**config.mk**
```make
export PLATFORM = asap7
export DESIGN_NAME = ram_arbiter
export DESIGN_NICKNAME = d
export VERILOG_FILES = /design/src/rtl/ram_arbiter.sv
export SDC_FILE = /design/constraint.sdc
export NUM_CORES = 1
export LEC_CHECK = 0
export ABC_AREA = 1
export BUFFER_PORTS_ARGS = -buffer_cell BUFx4_ASAP7_75t_R
export CORE_ASPECT_RATIO = 1.4
export CORE_UTILIZATION = 54
export CORNER = TC
export CTS_CLUSTER_SIZE = 20
export DETAILED_ROUTE_END_ITERATION = 10
export GPL_TIMING_DRIVEN = 0
export PLACE_DENSITY = 0.83
export SYNTH_ARGS = -nofsm -noshare
export SYNTH_HDL_FRONTEND = slang
export SYNTH_SLANG_ARGS = --single-unit
export TNS_END_PERCENT = 100
```
**constraint.sdc**
```tcl
# times in ps, capacitances in fF
create_clock -name clock_i -period 470 [get_ports clock_i]
set_input_delay 94 -clock clock_i [delete_from_list [all_inputs] [get_ports clock_i]]
set_output_delay 94 -clock clock_i [all_outputs]
set_load 10 [all_outputs]
```
**src/rtl/ram_arbiter.sv**
```systemverilog
// Two-port arbiter sharing a single-port data RAM between the core (port 0) and a second
// requester (port 1); one command outstanding at a time, read latency absorbed internally.
module ram_arbiter #(
    parameter int unsigned DATA_W       = 16,
    parameter int unsigned ADDR_W       = 16,
    parameter int unsigned READ_LATENCY = 2,
    parameter int unsigned FIXED_PRIO   = 0
) (
    input  logic              clock_i,
    input  logic              reset_i,
    input  logic              req0_i,
    input  logic              req1_i,
    input  logic              we0_i,
    input  logic              we1_i,
    input  logic [ADDR_W-1:0] addr0_i,
    input  logic [ADDR_W-1:0] addr1_i,
    input  logic [DATA_W-1:0] wdata0_i,
    input  logic [DATA_W-1:0] wdata1_i,
    output logic              gnt0_o,
    output logic              gnt1_o,
    output logic              rvalid0_o,
    output logic              rvalid1_o,
    output logic [DATA_W-1:0] rdata0_o,
    output logic [DATA_W-1:0] rdata1_o,
    output logic              busy_o,
    output logic [ADDR_W-1:0] address_ram_o,
    output logic [DATA_W-1:0] data_ram_o,
    output logic              wren_ram_o,
    input  logic [DATA_W-1:0] q_ram_i
);

    typedef enum logic [1:0] {StIdle, StCmd, StRwait} state_e;

    localparam logic [2:0] CntLoad = 3'(READ_LATENCY - 1);

    state_e            state_q;
    logic              last_q;
    logic              port_q;
    logic              cmd_we_q;
    logic [2:0]        cnt_q;
    logic              gnt0_q, gnt1_q;
    logic              rvalid0_q, rvalid1_q;
    logic [DATA_W-1:0] rdata0_q, rdata1_q;
    logic [ADDR_W-1:0] address_q;
    logic [DATA_W-1:0] data_q;
    logic              wren_q;
    logic              win1_d;

    // last_q == 1 means port 1 won most recently, so port 0 takes the next tie.
    always_comb begin
        win1_d = 1'b0;
        if (FIXED_PRIO != 0) begin
            win1_d = req1_i && !req0_i;
        end else begin
            win1_d = req1_i && (!req0_i || !last_q);
        end
    end

    always_ff @(posedge clock_i or posedge reset_i) begin
        if (reset_i) begin
            state_q   <= StIdle;
            last_q    <= 1'b1;
            port_q    <= 1'b0;
            cmd_we_q  <= 1'b0;
            cnt_q     <= 3'd0;
            gnt0_q    <= 1'b0;
            gnt1_q    <= 1'b0;
            rvalid0_q <= 1'b0;
            rvalid1_q <= 1'b0;
            rdata0_q  <= '0;
            rdata1_q  <= '0;
            address_q <= '0;
            data_q    <= '0;
            wren_q    <= 1'b0;
        end else begin
            rvalid0_q <= 1'b0;
            rvalid1_q <= 1'b0;
            case (state_q)
                StIdle: begin
                    if (req0_i || req1_i) begin
                        address_q <= win1_d ? addr1_i : addr0_i;
                        data_q    <= win1_d ? wdata1_i : wdata0_i;
                        wren_q    <= win1_d ? we1_i : we0_i;
                        cmd_we_q  <= win1_d ? we1_i : we0_i;
                        gnt0_q    <= !win1_d;
                        gnt1_q    <= win1_d;
                        port_q    <= win1_d;
                        last_q    <= win1_d;
                        state_q   <= StCmd;
                    end
                end
                StCmd: begin
                    gnt0_q <= 1'b0;
                    gnt1_q <= 1'b0;
                    wren_q <= 1'b0;
                    if (cmd_we_q) begin
                        state_q <= StIdle;
                    end else begin
                        cnt_q   <= CntLoad;
                        state_q <= StRwait;
                    end
                end
                StRwait: begin
                    if (cnt_q == 3'd0) begin
                        if (port_q) begin
                            rdata1_q  <= q_ram_i;
                            rvalid1_q <= 1'b1;
                        end else begin
                            rdata0_q  <= q_ram_i;
                            rvalid0_q <= 1'b1;
                        end
                        state_q <= StIdle;
                    end else begin
                        cnt_q <= cnt_q - 3'd1;
                    end
                end
                default: state_q <= StIdle;
            endcase
        end
    end

    assign gnt0_o        = gnt0_q;
    assign gnt1_o        = gnt1_q;
    assign rvalid0_o     = rvalid0_q;
    assign rvalid1_o     = rvalid1_q;
    assign rdata0_o      = rdata0_q;
    assign rdata1_o      = rdata1_q;
    assign busy_o        = (state_q != StIdle);
    assign address_ram_o = address_q;
    assign data_ram_o    = data_q;
    assign wren_ram_o    = wren_q;

endmodule

```
**asap7_excerpts/config.mk**
```make
# Excerpt of asap7/config.mk
# The design's config.mk overrides what is set with ?=.
export DONT_USE_CELLS          = *x1p*_ASAP7* *xp*_ASAP7*
export DONT_USE_CELLS          += SDF* ICG*
export PLACE_DENSITY ?= 0.60
export MIN_ROUTING_LAYER       ?= M2
export MIN_CLK_ROUTING_LAYER   ?= M4
export MAX_ROUTING_LAYER       ?= M7
```
**asap7_excerpts/tech.lef**
```lef
# Excerpt of asap7/lef/asap7_tech_1x_201209.lef
LAYER M1
  TYPE ROUTING ;
  DIRECTION VERTICAL ;
  PITCH 0.036 ;
  WIDTH 0.018 ;
END M1
LAYER M2
  TYPE ROUTING ;
  DIRECTION HORIZONTAL ;
  WIDTH 0.018 ;
  PITCH 0.045 0.036 ;
END M2
LAYER M3
  TYPE ROUTING ;
  DIRECTION VERTICAL ;
  PITCH 0.036 ;
  WIDTH 0.018 ;
END M3
LAYER M4
  TYPE ROUTING ;
  DIRECTION HORIZONTAL ;
  PITCH 0.048 ;
  WIDTH 0.024 ;
END M4
LAYER M5
  TYPE ROUTING ;
  DIRECTION VERTICAL ;
  PITCH 0.048 ;
  WIDTH 0.024 ;
END M5
LAYER M6
  TYPE ROUTING ;
  DIRECTION HORIZONTAL ;
  PITCH 0.064 ;
  WIDTH 0.032 ;
END M6
LAYER M7
  TYPE ROUTING ;
  DIRECTION VERTICAL ;
  PITCH 0.064 ;
  WIDTH 0.032 ;
  TYPE ROUTING ;
  DIRECTION VERTICAL ;
END M7
# Excerpt of asap7/lef/asap7sc7p5t_28_R_1x_220121a.lef
SITE asap7sc7p5t
  CLASS CORE ;
  SIZE 0.054 BY 0.270 ;
END asap7sc7p5t
```
**asap7_excerpts/setRC.tcl**
```tcl
# Excerpt of asap7/setRC.tcl
# kohm/um and fF/um, for estimates until the routed wires are extracted.
set_layer_rc -layer M2 -resistance 4.62311E-02 -capacitance 1.84542E-01
set_layer_rc -layer M3 -resistance 3.63251E-02 -capacitance 1.53955E-01
set_layer_rc -layer M4 -resistance 2.03083E-02 -capacitance 1.89434E-01
set_layer_rc -layer M5 -resistance 1.93005E-02 -capacitance 1.71593E-01
set_layer_rc -layer M6 -resistance 1.18619E-02 -capacitance 1.76146E-01
set_layer_rc -layer M7 -resistance 1.25311E-02 -capacitance 1.47030E-01
set_wire_rc -signal -resistance 3.23151E-02 -capacitance 1.73323E-01
set_wire_rc -clock -resistance 5.13971E-02 -capacitance 1.44549E-01
```
**asap7_excerpts/cells.lib**
```liberty
/* Excerpt of the cell library that the flow read, with its values unchanged. Cells: for some kinds
   of gate, the type with the most instances after synthesis (run 1). Some cells of the worst setup
   path after layout (run 1) are included. Some of that path's arcs have their delay table, with
   only the index points near the path's slews and loads. Units and nominal conditions, the same in
   each file, are given once. Everything else is left out. */
/* asap7/lib/NLDM/asap7sc7p5t_INVBUF_RVT_TT_nldm_220122.lib.gz */
library (asap7sc7p5t_INVBUF_RVT_TT_nldm_211120) {
  delay_model : table_lookup;
  capacitive_load_unit (1,ff);
  leakage_power_unit : "1pW";
  time_unit : "1ps";
  voltage_unit : "1V";
  nom_temperature : 25;
  nom_voltage : 0.7;
  operating_conditions (PVT_0P7V_25C) {
    process : 1;
    temperature : 25;
    voltage : 0.7;
  }
  lu_table_template (delay_template_7x7_x1) {
    variable_1 : input_net_transition;
    variable_2 : total_output_net_capacitance;
  }
  cell (BUFx4_ASAP7_75t_R) {
    area : 0.10206;
    pin (Y) {
      direction : output;
      function : "A";
      timing () {
        related_pin : "A";
        timing_sense : positive_unate;
        timing_type : combinational;
        cell_rise (delay_template_7x7_x1) {
          index_1 ("20, 40");
          index_2 ("5.76, 11.52");
          values ( \
            "32.7854, 39.2986", \
            "39.4194, 45.9622" \
          );
        }
      }
    }
    pin (A) {
      direction : input;
      capacitance : 0.538751;
      rise_capacitance : 0.538751;
      fall_capacitance : 0.538594;
    }
  }
  cell (INVx1_ASAP7_75t_R) {
    area : 0.04374;
    leakage_power () {
      value : 51.1588;
    }
    pin (Y) {
      direction : output;
      function : "!A";
    }
    pin (A) {
      direction : input;
      capacitance : 0.619928;
      rise_capacitance : 0.619928;
      fall_capacitance : 0.619647;
    }
  }
}
/* asap7/lib/NLDM/asap7sc7p5t_OA_RVT_TT_nldm_211120.lib.gz */
library (asap7sc7p5t_OA_RVT_TT_nldm_211120) {
  cell (OAI21x1_ASAP7_75t_R) {
    area : 0.11664;
    leakage_power () {
      value : 140.085;
    }
    pin (Y) {
      direction : output;
      function : "(!A1 * !A2) + (!B)";
    }
    pin (A1) {
      direction : input;
      capacitance : 1.1124;
      rise_capacitance : 1.1124;
      fall_capacitance : 1.09705;
    }
    pin (A2) {
      direction : input;
      capacitance : 0.952497;
      rise_capacitance : 0.952497;
      fall_capacitance : 0.952422;
    }
    pin (B) {
      direction : input;
      capacitance : 1.25069;
      rise_capacitance : 1.24855;
      fall_capacitance : 1.25069;
    }
  }
}
/* asap7/lib/NLDM/asap7sc7p5t_SEQ_RVT_TT_nldm_220123.lib */
library (asap7sc7p5t_SEQ_RVT_TT_nldm_220123) {
  lu_table_template (delay_template_7x7) {
    variable_1 : input_net_transition;
    variable_2 : total_output_net_capacitance;
  }
  cell (DFFASRHQNx1_ASAP7_75t_R) {
    area : 0.37908;
    leakage_power () {
      value : 288.555;
    }
    pin (QN) {
      direction : output;
      function : "IQN";
      timing () {
        related_pin : "CLK";
        timing_sense : non_unate;
        timing_type : rising_edge;
        cell_fall (delay_template_7x7) {
          index_1 ("20, 40, 80");
          index_2 ("2.88, 5.76");
          values ( \
            "72.3062, 85.7377", \
            "77.9739, 91.4094", \
            "86.1947, 99.6339" \
          );
        }
      }
    }
    pin (CLK) {
      direction : input;
      capacitance : 0.462899;
      rise_capacitance : 0.462899;
      fall_capacitance : 0.461096;
    }
    pin (D) {
      direction : input;
      capacitance : 0.561679;
      rise_capacitance : 0.561679;
      fall_capacitance : 0.558755;
    }
    pin (RESETN) {
      direction : input;
      capacitance : 0.73979;
      rise_capacitance : 0.73979;
      fall_capacitance : 0.737324;
    }
    pin (SETN) {
      direction : input;
      capacitance : 1.07945;
      rise_capacitance : 1.07724;
      fall_capacitance : 1.07945;
    }
    ff (IQN,IQNN) {
      clear : "!SETN";
      clocked_on : "CLK";
      next_state : "!D";
      preset : "!RESETN";
    }
  }
}
/* asap7/lib/NLDM/asap7sc7p5t_SIMPLE_RVT_TT_nldm_211120.lib.gz */
library (asap7sc7p5t_SIMPLE_RVT_TT_nldm_211120) {
  lu_table_template (delay_template_7x7_x1) {
    variable_1 : input_net_transition;
    variable_2 : total_output_net_capacitance;
  }
  cell (NAND2x1_ASAP7_75t_R) {
    area : 0.08748;
    leakage_power () {
      value : 91.2355;
    }
    pin (Y) {
      direction : output;
      function : "(!A) + (!B)";
    }
    pin (A) {
      direction : input;
      capacitance : 0.990183;
      rise_capacitance : 0.990183;
      fall_capacitance : 0.953971;
    }
    pin (B) {
      direction : input;
      capacitance : 0.990331;
      rise_capacitance : 0.988843;
      fall_capacitance : 0.990331;
    }
  }
  cell (NAND2x2_ASAP7_75t_R) {
    area : 0.1458;
    pin (Y) {
      direction : output;
      function : "(!A) + (!B)";
      timing () {
        related_pin : "B";
        timing_sense : negative_unate;
        timing_type : combinational;
        cell_rise (delay_template_7x7_x1) {
          index_1 ("40, 80");
          index_2 ("1.44, 2.88, 5.76");
          values ( \
            "17.9853, 22.6464, 30.0821", \
            "24.4276, 30.8978, 40.9095" \
          );
        }
      }
    }
    pin (A) {
      direction : input;
      capacitance : 1.92205;
      rise_capacitance : 1.92205;
      fall_capacitance : 1.84754;
    }
    pin (B) {
      direction : input;
      capacitance : 2.03952;
      rise_capacitance : 2.03814;
      fall_capacitance : 2.03952;
    }
  }
  cell (NOR2x1_ASAP7_75t_R) {
    area : 0.08748;
    leakage_power () {
      value : 82.0628;
    }
    pin (Y) {
      direction : output;
      function : "(!A * !B)";
    }
    pin (A) {
      direction : input;
      capacitance : 1.00136;
      rise_capacitance : 0.963743;
      fall_capacitance : 1.00136;
    }
    pin (B) {
      direction : input;
      capacitance : 1.01718;
      rise_capacitance : 1.01718;
      fall_capacitance : 1.01471;
    }
  }
}
```
Word-level counts from Yosys, hierarchy flattened

Cells that the tools add are included.

Add/sub/neg operators: 1
Equality and inequality tests: 6
Muxes and demuxes: 22
Bitwise gates (word level): 1
Reduce and logical (&&, ||, !) cells: 17

Operators by type and width:

| kind                                                                  | count |
|---|---|
| 16-bit 2-to-1 mux                                                     | 2 |
| 1-bit 2-to-1 mux                                                      | 10 |
| 3-bit AND reduction                                                   | 3 |
| 2-bit inequality test, second input constant                          | 4 |
| 2-bit 2-to-1 mux                                                      | 3 |
| 3-bit 2-to-1 mux                                                      | 2 |
| 1-bit case mux with 2 select lines                                    | 3 |
| 2-bit case mux with 3 select lines                                    | 1 |
| 3-bit case mux with 2 select lines                                    | 1 |
| 2-bit AND reduction                                                   | 3 |
| 2-bit nonzero test                                                    | 3 |
| 1-bit logical NOT                                                     | 3 |
| 3-bit logical NOT                                                     | 1 |
| 3-bit by 1-bit subtractor with 3-bit output, second input constant    | 1 |
| 2-bit by 1-bit equality test with 1-bit output, second input constant | 1 |
| 2-bit equality test, second input constant                            | 1 |
| 2-bit logical NOT                                                     | 1 |
| 1-bit logical OR                                                      | 2 |
| 1-bit logical AND                                                     | 1 |
| 1-bit inverter                                                        | 1 |

Register bits after elaboration: 77
Input port bits: 86
Logic and storage cells: 61

Longest topological paths before layout

Gate-level depths: netlist (run 1).

Depth after elaboration: 6
Depth in mapped cells: 8

Least setup slack after synthesis (run 1)

No wires, ideal clock.

Path kind: flip-flop to flip-flop
From: reg state_q[1]
To: reg address_q[15], in the netlist address_ram_o[15]
Setup time: 24.4 ps
Arrival: 245.6 ps
Setup slack: 200.0 ps
Cell stages (with the launch flop): 8
Clock period less this slack: 270.0 ps
Cell sequence: DFFASRHQNx1 -> NAND2x2 -> NOR2x2 -> INVx2 -> BUFx6f -> BUFx12f -> NAND2x1 -> OAI21x1

Longest elaborated chain between the ends: 2

RTL lines:

| what                          | RTL line | text |
|---|---|---|
| start, declared               | 36       | `state_e state_q;` |
| start signal, assigned        | 61       | `state_q <= StIdle;` |
| start signal, assigned        | 89       | `state_q <= StCmd;` |
| start signal, assigned        | 97       | `state_q <= StIdle;` |
| 2-bit logical NOT             | 78       | `case (state_q)` |
| 2-bit AND reduction (no line) | n/a      |  |
| end signal, assigned          | 81       | `address_q <= win1_d ? addr1_i : addr0_i;` |
| end, declared                 | 44       | `logic [ADDR_W-1:0] address_q;` |

Every way passes these cells.
A chain may end at the register's enable or synchronous reset.

Final worst setup path (run 1)

From: reg state_q[1]
To: out busy_o

Longest elaborated chain between the ends: 1

RTL lines:

| what               | RTL line | text |
|---|---|---|
| 2-bit nonzero test | 128      | `assign busy_o = (state_q != StIdle);` |
| end, declared      | 25       | `output logic busy_o,` |

Every way passes these cells.

Cells and area after synthesis (run 1), for the excerpt's cell types

Cells by type:

| cell             | count | area of all instances (um2) |
|---|---|---|
| INVx1            | 142   | 6.211 |
| DFFASRHQNx1      | 77    | 29.189 |
| OAI21x1          | 75    | 8.748 |
| NAND2x1          | 74    | 6.474 |
| NOR2x1           | 70    | 6.124 |
| NAND2x2          | 2     | 0.292 |
| other types (13) | 107   | 13.603 |
| all cells        | 547   | 70.640 |

Slew, load and delay along the final worst setup path (run 1)

With extracted wires. A load is pins plus wire; the timer also models wire resistance, so a delay can differ from the table's value at that load.

Path kind: flip-flop to output port
Clock arrival at the launching flip-flop: 64.6 ps

Arc by arc:

| cell        | timing arc | edge in and out | wire delay to the input (ps) | slew at the input (ps) | load capacitance (fF) | arc delay (ps) |
|---|---|---|---|---|---|---|
| DFFASRHQNx1 | CLK->QN    | rise->fall      | 0.0                          | 26.2                   | 5.18                  | 84.4 |
| NAND2x2     | B->Y       | fall->rise      | 0.8                          | 55.6                   | 2.56                  | 24.6 |
| BUFx4       | A->Y       | rise->rise      | 0.1                          | 27.8                   | 10.43                 | 39.4 |

Arrival: 216.2 ps
Required time: 376.0 ps
Setup slack: 159.8 ps

==> flow_summary.ini, run 1 <==
[logic_synthesis]
yosys_warnings = 1
synthTopCellsByArea = DFFASRHQNx1 (41%), OAI21x1 (12%), NAND2x1 (9.2%), INVx1 (8.8%), NOR2x1 (8.7%)
ys_async_sr_fraction_pct = 100
yosysMostFrequentCell = INVx1
netlist_area_um2 = 70.6
synth_cells = 547
yosysUniqueCellTypes = 19
synth_common_cells = INVx1 (142), DFFASRHQNx1 (77), OAI21x1 (75)
yosysSeqAreaShare_pct = 41.3
synth_seq_cells = 77
synth_top_cell_area_share_pct = 41.3
synth_top_area_cell = DFFASRHQNx1
syn_avg_cell_area_um2 = 0.129
synth-main-ff-cell = DFFASRHQNx1

[route]
m3_length_um = 750
drt_iter0_drc = 63
ant_nets = 0
wl_per_cell_um = 1.60
via_per_inst = 5.60
m4_length_um = 162
drc_errors = 0
drtPass1Iterations = 3
num_vias = 5003
m2Wirelength_um = 456
routed_wl_mm = 1.43

[floorplanning]
core_area_um2 = 127
initial_core_util_pct = 55.5
die_w_um = 11.7
dieArea_um2 = 181
io_pins = 156
rows = 49
die_h_um = 15.5

[timing]
finalCriticalPeriod_ps = 310
hold_viol = 0
min_period_over_period_pct = 66.0
fin_skew_ps = 4.21
fmax_mhz = 3220
worst_slew_pin_slew_ps = 92.3
slew_viol_final = 0
worst_slack_ps = 160
rsz0062_at_grt = no
finalSetupViolCount = 0
slew_headroom_pct = 71.2
setup-tns-final_ps = 0

[layout]
fill_cells = 683
final_cells = 893
fin_area_um2 = 94.9
multi_input_area_um2 = 32.0
finish.utilization_pct = 74.6
seq_area_um2 = 29.2
drive_gt1_share_pct = 26.4
antenna_cells = 0
nNetsFinal = 876
syn_to_final_growth_pct = 34.3

[placement]
portBuffers = 154
post_dp_cell_area_um2 = 93.2
dp_cells = 877
post-place-ws_ps = 181
dp_hpwl_mm = 1.22
place_congestion = 0.524

[worst_setup_path]
reg2regPathDepth = 6
critPathLaunchType = register
cp.arrival_ps = 216
critPathKind = register to output pin
cp_max_fo = 4
crit_start = state_q[1]$_DFFE_PP0P_
reg2reg_from = state_q[0]$_DFFE_PP0P_
crit_end = busy_o
critPathCaptureType = output pin
rrSetupSlack_ps = 193
cp.required_ps = 376
regToRegEndpoint = rdata1_o[7]$_DFFE_PP0P_

[cts]
cts_inserted_buffers = 9
clock_latency_ps = 65
cts_hold_buf = 0
clk_pin_slew_worst_paths_ps = 29
cts_max_path_buffers = 2
postCtsSetupRepairBufs = 0
cts_tree = built
ctsResizeCount = 0
cts_root_buf = BUFx4
htree_levels = 3
cts_sinks = 77

[job]
maxCapViolCount = 0

[worst_hold_path]
min-delay-path-class = input port to asynchronous set/reset pin

[power]
power_density_nw_per_um2 = 15400
p_leak_nw = 64.2
vdd_drop_max_uv = 6310

[global_route]
grt_pass1_wl_mm = 2.39
grt.total_usage_pct = 10.2
grt_pass1_vias = 5095
grt_max_degree = 32
grt-ovfl-total = 0

[status]
status = finished clean
[kinds of logic (layout without fill, tap and decap cells)]
group	Yosys count	after routing	synth area share (%)
other	1	77	0.0619
flip-flops	77	77	41.3
AND/OR/NAND/NOR	186	186	27.1
buffers and inverters	173	345	13.3
AO/OA/AOI/OAI	110	110	18.2
[flip-flops by register name, indices dropped and copies added (netlist names)]
name,count
address_ram_o,16
cmd_we_q,1
cnt_q,3
data_ram_o,16
gnt0_o,1
gnt1_o,1
last_q,1
port_q,1
rdata0_o,16
rdata1_o,16
rvalid0_o,1
rvalid1_o,1
state_q,2
wren_ram_o,1
[layout make-up]
type,count,share of cell area [%]
multi-input combinational,296,33.7
sequential,77,30.8
timing repair buffer,156,17.2
inverter,143,6.62
tie,77,3.55
buffer,30,3.32
tap,98,3.01
clock buffer,10,1.18
clock inverter,6,0.584
[metrics by stage]
stage | power [mW] | hold WS [ps]
after floorplan | 1.12 | 55.2
after global placement | 1.34 | 57.3
after detailed placement | 1.35 | 57.8
after CTS | 1.47 | 49.8
after global routing | 1.51 | 47.1
final | 1.46 | 47.9
[how the worst min path moves through the flow]
stage	slack [ps]	depth (start not counted)	startpoint	to
floorplan	55	1	gnt1_o$_DFFE_PP0P_	gnt1_o$_DFFE_PP0P_
global placement	57	1	gnt1_o$_DFFE_PP0P_	gnt1_o$_DFFE_PP0P_
detailed placement	58	1	gnt0_o$_DFFE_PP0P_	gnt0_o$_DFFE_PP0P_
CTS	50	2	reset_i	data_ram_o[6]$_DFFE_PP0P_
global route	47	2	reset_i	data_ram_o[6]$_DFFE_PP0P_
finish	48	2	reset_i	data_ram_o[6]$_DFFE_PP0P_
[cell usage in the layout, fill, tap and decap left out, types with 5 or more instances in the layout]
master / Yosys / layout
NAND3x1: 36 / 36
INVx1: 142 / 141
AOI21x1: 34 / 34
DFFASRHQNx1: 77 / 77
BUFx2: 14 / 14
BUFx3: 5 / 5
NAND2x1: 74 / 74
TIEHIx1: 1 / 77
OAI21x1: 75 / 75
BUFx4: 0 / 163
NOR2x1: 70 / 70
[power breakdown]
| part | switching, mW | internal, mW |
|---|---|---|
| Sequential | 0.0360 | 0.321 |
| Combinational | 0.679 | 0.301 |
| Clock | 0.0753 | 0.0503 |
| Total | 0.790 | 0.673 |
[worst max-delay path, stage by stage, from the launching register on]
cell,delay (ps)
DFFASRHQNx1,84
NAND2x2,25
BUFx4,39
[routing by layer]
layer | part of all wire (%) | track usage [%] | vias up
M1 | - | - | 2026
M2 | 32 | 20.0 | 2611
M3 | 52 | 21.6 | 297
M4 | 11 | 4.47 | 69
M5 | 4.4 | 3.45 | 0
M6 | 0 | 0 | 0
M7 | 0 | 0 | -
(Power assumes the default switching activity.)
==> run 2, diff against run 1 <==
==> constraint.sdc (replaced) <==
# times in ps, capacitances in fF
create_clock -name clock_i -period 291 [get_ports clock_i]
set_input_delay 58.2 -clock clock_i [delete_from_list [all_inputs] [get_ports clock_i]]
set_output_delay 58.2 -clock clock_i [all_outputs]
set_load 10 [all_outputs]
==> run 2 against run 1 <==
Hold slack lost 28 ps; first-iteration DRC count grew 16%; routed wire length grew 1.3%; count of clock-buffer cells in the layout grew 2; non-clock buffer count is the same; sequential share of layout area is essentially flat; global-route usage grew 0.052 points; setup slack lost 150 ps; via count grew 2.2%; clock skew shrank 0.27 ps; combinational power grew 61%.
==> flow_summary.ini, run 2 (synthesized netlist as in run 1, its figures left out) <==
[worst_setup_path]
cp_max_fo = 10
rrSetupSlack_ps = 13
cp.required_ps = 338
critPathCaptureType = register
reg2regPathDepth = 6
slowest_stage = DFFASRHQNx1
reg2reg_from = state_q[0]$_DFFE_PP0P_
critPathLaunchType = register
regToRegEndpoint = rdata1_o[13]$_DFFE_PP0P_
crit_buf_inv = 2
cp.arrival_ps = 325
cp_top_family = simple AND/OR/NAND/NOR gates
critPathKind = register to register
slowest_delay_ps = 82
path_cells = INVx1 -> NOR2x1 -> NAND2x2 -> BUFx3 -> OAI21x1 -> NAND2x1

[power]
p_sw_mw = 1.27
p_int_mw = 1.10
power.total_mw = 2.37
p_leak_nw = 64.3
pwr-share-seq_pct = 24.3
power_frac_comb_pct = 66.7
switching_share_pct = 53.4
power_density_nw_per_um2 = 25000
pwr-share-clk_pct = 9.0
vdd_drop_max_uv = 9360

[route]
via_per_inst = 5.72
ant_nets = 0
m3_length_um = 745
m2Wirelength_um = 456
drt_iter0_drc = 73
drc_errors = 0
routed_wl_mm = 1.45
m4_length_um = 180
num_vias = 5112
wl_per_cell_um = 1.63
drtPass1Iterations = 3

[timing]
slew_headroom_pct = 56.2
fmax_mhz = 3590
rsz0062_at_grt = no
slew_viol_final = 0
finalSetupViolCount = 0
finalCriticalPeriod_ps = 278
setup-tns-final_ps = 0
hold_viol = 0
worst_slew_pin_slew_ps = 140
fin_skew_ps = 3.94
min_period_over_period_pct = 95.7

[status]
status = finished clean

[placement]
dp_hpwl_mm = 1.23
place_congestion = 0.522
portBuffers = 154

[global_route]
grt.total_usage_pct = 10.2
m2_usage_pct = 19.2
top_usage_layer = M3
grt_use_m4_pct = 5.29
grt_pass1_vias = 5161
grt_max_degree = 32
grt-ovfl-total = 0
grtUsagem3_pct = 21.7
grt_pass1_wl_mm = 2.40

[cts]
cts_tree = built
cts_inserted_buffers = 9
postCtsSetupRepairBufs = 0
cts_hold_buf = 0
clock_latency_ps = 64
htree_levels = 3
cts_root_buf = BUFx4
clk_pin_slew_worst_paths_ps = 25
cts_max_path_buffers = 2
cts_sinks = 77
ctsResizeCount = 0

[layout]
nNetsFinal = 876
antenna_cells = 0
layout_common_cells = BUFx4 (163), INVx1 (141), DFFASRHQNx1 (77), TIEHIx1 (77), OAI21x1 (75)
layout_commonest_cell = BUFx4
syn_to_final_growth_pct = 34.4
drive_gt1_share_pct = 26.4

[floorplanning]
die_w_um = 11.7
die_h_um = 15.5
core_area_um2 = 127
initial_core_util_pct = 55.5
dieArea_um2 = 181
rows = 49
io_pins = 156

[worst_hold_path]
hold_end = data_ram_o[15]$_DFFE_PP0P_
min-delay-start = wdata1_i[15]
min_delay_path_depth = 3
min-delay-path-class = input port to register

[job]
maxCapViolCount = 0
-- run 2: worst max path at each step --
stage	startpoint	endpoint	slack, ps	cells after the start
after floorplan	state_q[1]$_DFFE_PP0P_	address_ram_o[15]$_DFFE_PP0P_	21	7
after global placement	reset_i	last_q$_DFFE_PP1P_	17	2
after detailed placement	state_q[0]$_DFFE_PP0P_	rdata0_o[3]$_DFFE_PP0P_	13	6
after CTS	state_q[0]$_DFFE_PP0P_	rdata1_o[13]$_DFFE_PP0P_	13	6
after global routing	state_q[0]$_DFFE_PP0P_	rdata1_o[13]$_DFFE_PP0P_	4	6
final	state_q[0]$_DFFE_PP0P_	rdata1_o[13]$_DFFE_PP0P_	13	6
-- run 2: through the flow --
stage / utilization [%] / hold slack [ps] / setup WS (ps) / cells / area (um2)
after floorplan: - / 55.2 / 21.0 / 623 / 74.0
after global placement: 72.8 / 57.4 / 17.1 / 875 / 92.6
after detailed placement: 73.2 / 58.7 / 13.3 / 877 / 93.1
after CTS: 74.7 / 18.8 / 12.6 / 893 / 95.0
after global routing: 74.7 / 17.5 / 4.39 / 893 / 95.0
final: 74.7 / 19.7 / 12.5 / 893 / 95.0
-- run 2: tightest hold or removal path, delay by kind of cell --
family	cells	cell delay (ps)
buffers and inverters	1	22
and+or+nand+nor	1	12
AOI/OAI and AO/OA	1	9
-- run 2: power groups by stage --
stage	Sequential, mW	Clock, mW	Combinational (mW)
6_report	0.576	0.214	1.58
4_1_cts	0.578	0.216	1.60
2_1_floorplan	0.579	0	1.23
3_3_place_gp	0.585	0	1.57
5_1_grt	0.584	0.225	1.64
3_5_place_dp	0.588	0	1.59
-- run 2: layout make-up --
class	instances	area (um2)
clock buffers	12	1.47
plain buffers	30	3.15
fillers	672	32.2
clock inverters	4	0.350
inverters	143	6.28
well taps	98	2.86
tie cells	77	3.37
multi-input cells	296	32.0
repair buffers	156	16.3
flip-flops and latches	77	29.2
-- run 2: metal layers --
metal	share of wire, %	vias to the layer above
M4	12	69
M7	0	-
M2	31	2717
M6	0	0
M3	51	300
M1	-	2026
M5	4.8	0
==> run 3, diff against run 2 <==
--- a/config.mk
+++ b/config.mk
@@ -8,12 +8,13 @@
 export ABC_AREA = 1
 export BUFFER_PORTS_ARGS = -buffer_cell BUFx4_ASAP7_75t_R
 export CORE_ASPECT_RATIO = 1.4
-export CORE_UTILIZATION = 54
+export CORE_UTILIZATION = 46
 export CORNER = TC
+export CTS_BUF_LIST = BUFx16f_ASAP7_75t_R
 export CTS_CLUSTER_SIZE = 20
 export DETAILED_ROUTE_END_ITERATION = 10
 export GPL_TIMING_DRIVEN = 0
-export PLACE_DENSITY = 0.83
+export PLACE_DENSITY = 0.72
 export SYNTH_ARGS = -nofsm -noshare
 export SYNTH_HDL_FRONTEND = slang
 export SYNTH_SLANG_ARGS = --single-unit
==> run 3 against run 2 <==
Combinational power about the same; sequential power about the same; fmax increased by 2.2%; hold slack improved by 20 ps; largest power group unchanged; highest routed layer unchanged.
==> flow_summary.ini, run 3 (synthesized netlist as in run 1, its figures left out) <==
[cts]
cts_inserted_buffers = 9
cts_tree = built
ctsResizeCount = 0
cts_root_buf = BUFx16f
clock_latency_ps = 47
htree_levels = 3
cts_sinks = 77
clk_pin_slew_worst_paths_ps = 12
cts_hold_buf = 0
postCtsSetupRepairBufs = 0
cts_max_path_buffers = 2

[timing]
min_period_over_period_pct = 93.6
fmax_mhz = 3670
slew_viol_final = 0
hold_viol = 0
setup-tns-final_ps = 0
rsz0062_at_grt = no
fin_skew_ps = 3.30
finalSetupViolCount = 0
finalCriticalPeriod_ps = 272
slew_headroom_pct = 56.7
worst_slew_pin_slew_ps = 138

[floorplanning]
die_h_um = 16.7
io_pins = 156
rows = 54
dieArea_um2 = 208
core_area_um2 = 152
initial_core_util_pct = 46.5
die_w_um = 12.5

[route]
drt_iter0_drc = 56
via_per_inst = 5.49
drtPass1Iterations = 4
routed_wl_mm = 1.43
num_vias = 4956
wl_per_cell_um = 1.58
drc_errors = 0
ant_nets = 0

[power]
vdd_drop_max_uv = 10900
p_leak_nw = 67.1
power.total_mw = 2.52
power_density_nw_per_um2 = 26000

[worst_setup_path]
cp_max_fo = 10
reg2regPathDepth = 6
crit_end = rdata0_o[9]$_DFFE_PP0P_
crit_start = state_q[0]$_DFFE_PP0P_
critPathKind = register to register
cp.arrival_ps = 299
regToRegEndpoint = rdata0_o[9]$_DFFE_PP0P_
critPathCaptureType = register
reg2reg_from = state_q[0]$_DFFE_PP0P_
cp.required_ps = 317
rrSetupSlack_ps = 19
critPathLaunchType = register

[layout]
layout_commonest_cell = BUFx4
final_cells = 903
fill_cells = 871
nNetsFinal = 876
drive_gt1_share_pct = 26.4
antenna_cells = 0
layout_common_cells = BUFx4 (154), INVx1 (141), DFFASRHQNx1 (77), TIEHIx1 (77), OAI21x1 (75)
syn_to_final_growth_pct = 37.1

[placement]
dp_cells = 887
dp_hpwl_mm = 1.22
place_congestion = 0.516
portBuffers = 154

[worst_hold_path]
min-delay-path-class = input port to register

[global_route]
m2_usage_pct = 17.8
grt_pass1_vias = 5164
top_usage_layer = M3
grt_use_m4_pct = 4.49
grtUsagem3_pct = 18.8
grt.total_usage_pct = 8.92
grt_pass1_wl_mm = 2.40
grt-ovfl-total = 0
grt_max_degree = 29

[status]
status = finished clean

[job]
maxCapViolCount = 0
==> run 3: cell count changes in the layout (fill, tap and decap cells not counted) <==
cell,before,now
BUFx10,1,0
BUFx16f,1,10
BUFx4,163,154
BUFx8,2,0
INVx2,2,5
INVx3,1,2
INVx4,2,1
==> run 3: worst min path at each step <==
stage | from | to | slack (ps) | cells past startpoint
2_1_floorplan | gnt1_o$_DFFE_PP0P_ | gnt1_o$_DFFE_PP0P_ | 55 | 1
3_3_place_gp | gnt1_o$_DFFE_PP0P_ | gnt1_o$_DFFE_PP0P_ | 57 | 1
3_5_place_dp | gnt1_o$_DFFE_PP0P_ | gnt1_o$_DFFE_PP0P_ | 58 | 1
4_1_cts | wdata1_i[15] | data_ram_o[15]$_DFFE_PP0P_ | 39 | 3
5_1_grt | addr1_i[15] | address_ram_o[15]$_DFFE_PP0P_ | 39 | 3
6_report | addr1_i[15] | address_ram_o[15]$_DFFE_PP0P_ | 40 | 3
==> run 3: final cells by class <==
class / instances / area, um2 / share of cell area (%)
plain buffers: 30 / 3.15 / 3.25
clock buffers: 9 / 2.89 / 2.98
clock inverters: 7 / 0.510 / 0.527
inverters: 143 / 6.28 / 6.49
multi-input cells: 296 / 32.0 / 33.0
flip-flops and latches: 77 / 29.2 / 30.1
well taps: 108 / 3.15 / 3.25
tie cells: 77 / 3.37 / 3.48
repair buffers: 156 / 16.3 / 16.8
==> run 3: layer usage <==
layer / share of wire [%] / wire, um
M2: 34 / 480
M3: 52 / 736
M4: 11 / 164
M5: 3.3 / 47
M6: 0 / 0
M7: 0 / 0
==> run 3: through the flow <==
step / utilization (%) / hold WS [ps] / cell area [um2] / worst slack, ps
finish: 63.7 / 39.8 / 96.8 / 18.6
global route: 63.7 / 39.4 / 96.8 / 10.0
CTS: 63.7 / 38.9 / 96.8 / 16.7
detailed placement: 61.5 / 57.9 / 93.4 / 17.6
global placement: 61.1 / 57.5 / 92.8 / 12.2
floorplan: - / 55.2 / 74.0 / 21.0
==> run 3: report_power, final <==
| group | total [mW] | leakage, nW | internal [mW] | switching [mW] |
|---|---|---|---|---|
| Sequential | 0.579 | 13.1 | 0.523 | 0.0558 |
| Combinational | 1.58 | 48.9 | 0.486 | 1.09 |
| Clock | 0.358 | 5.14 | 0.220 | 0.137 |
| Total | 2.52 | 67.1 | 1.23 | 1.29 |
==> run 3: worst max-delay path: stages, from the launching register on <==
cell         delay (ps)
DFFASRHQNx1          78
INVx1                29
NOR2x1               33
NAND2x2              37
BUFx3                40
OAI21x1              16
NAND2x1              15
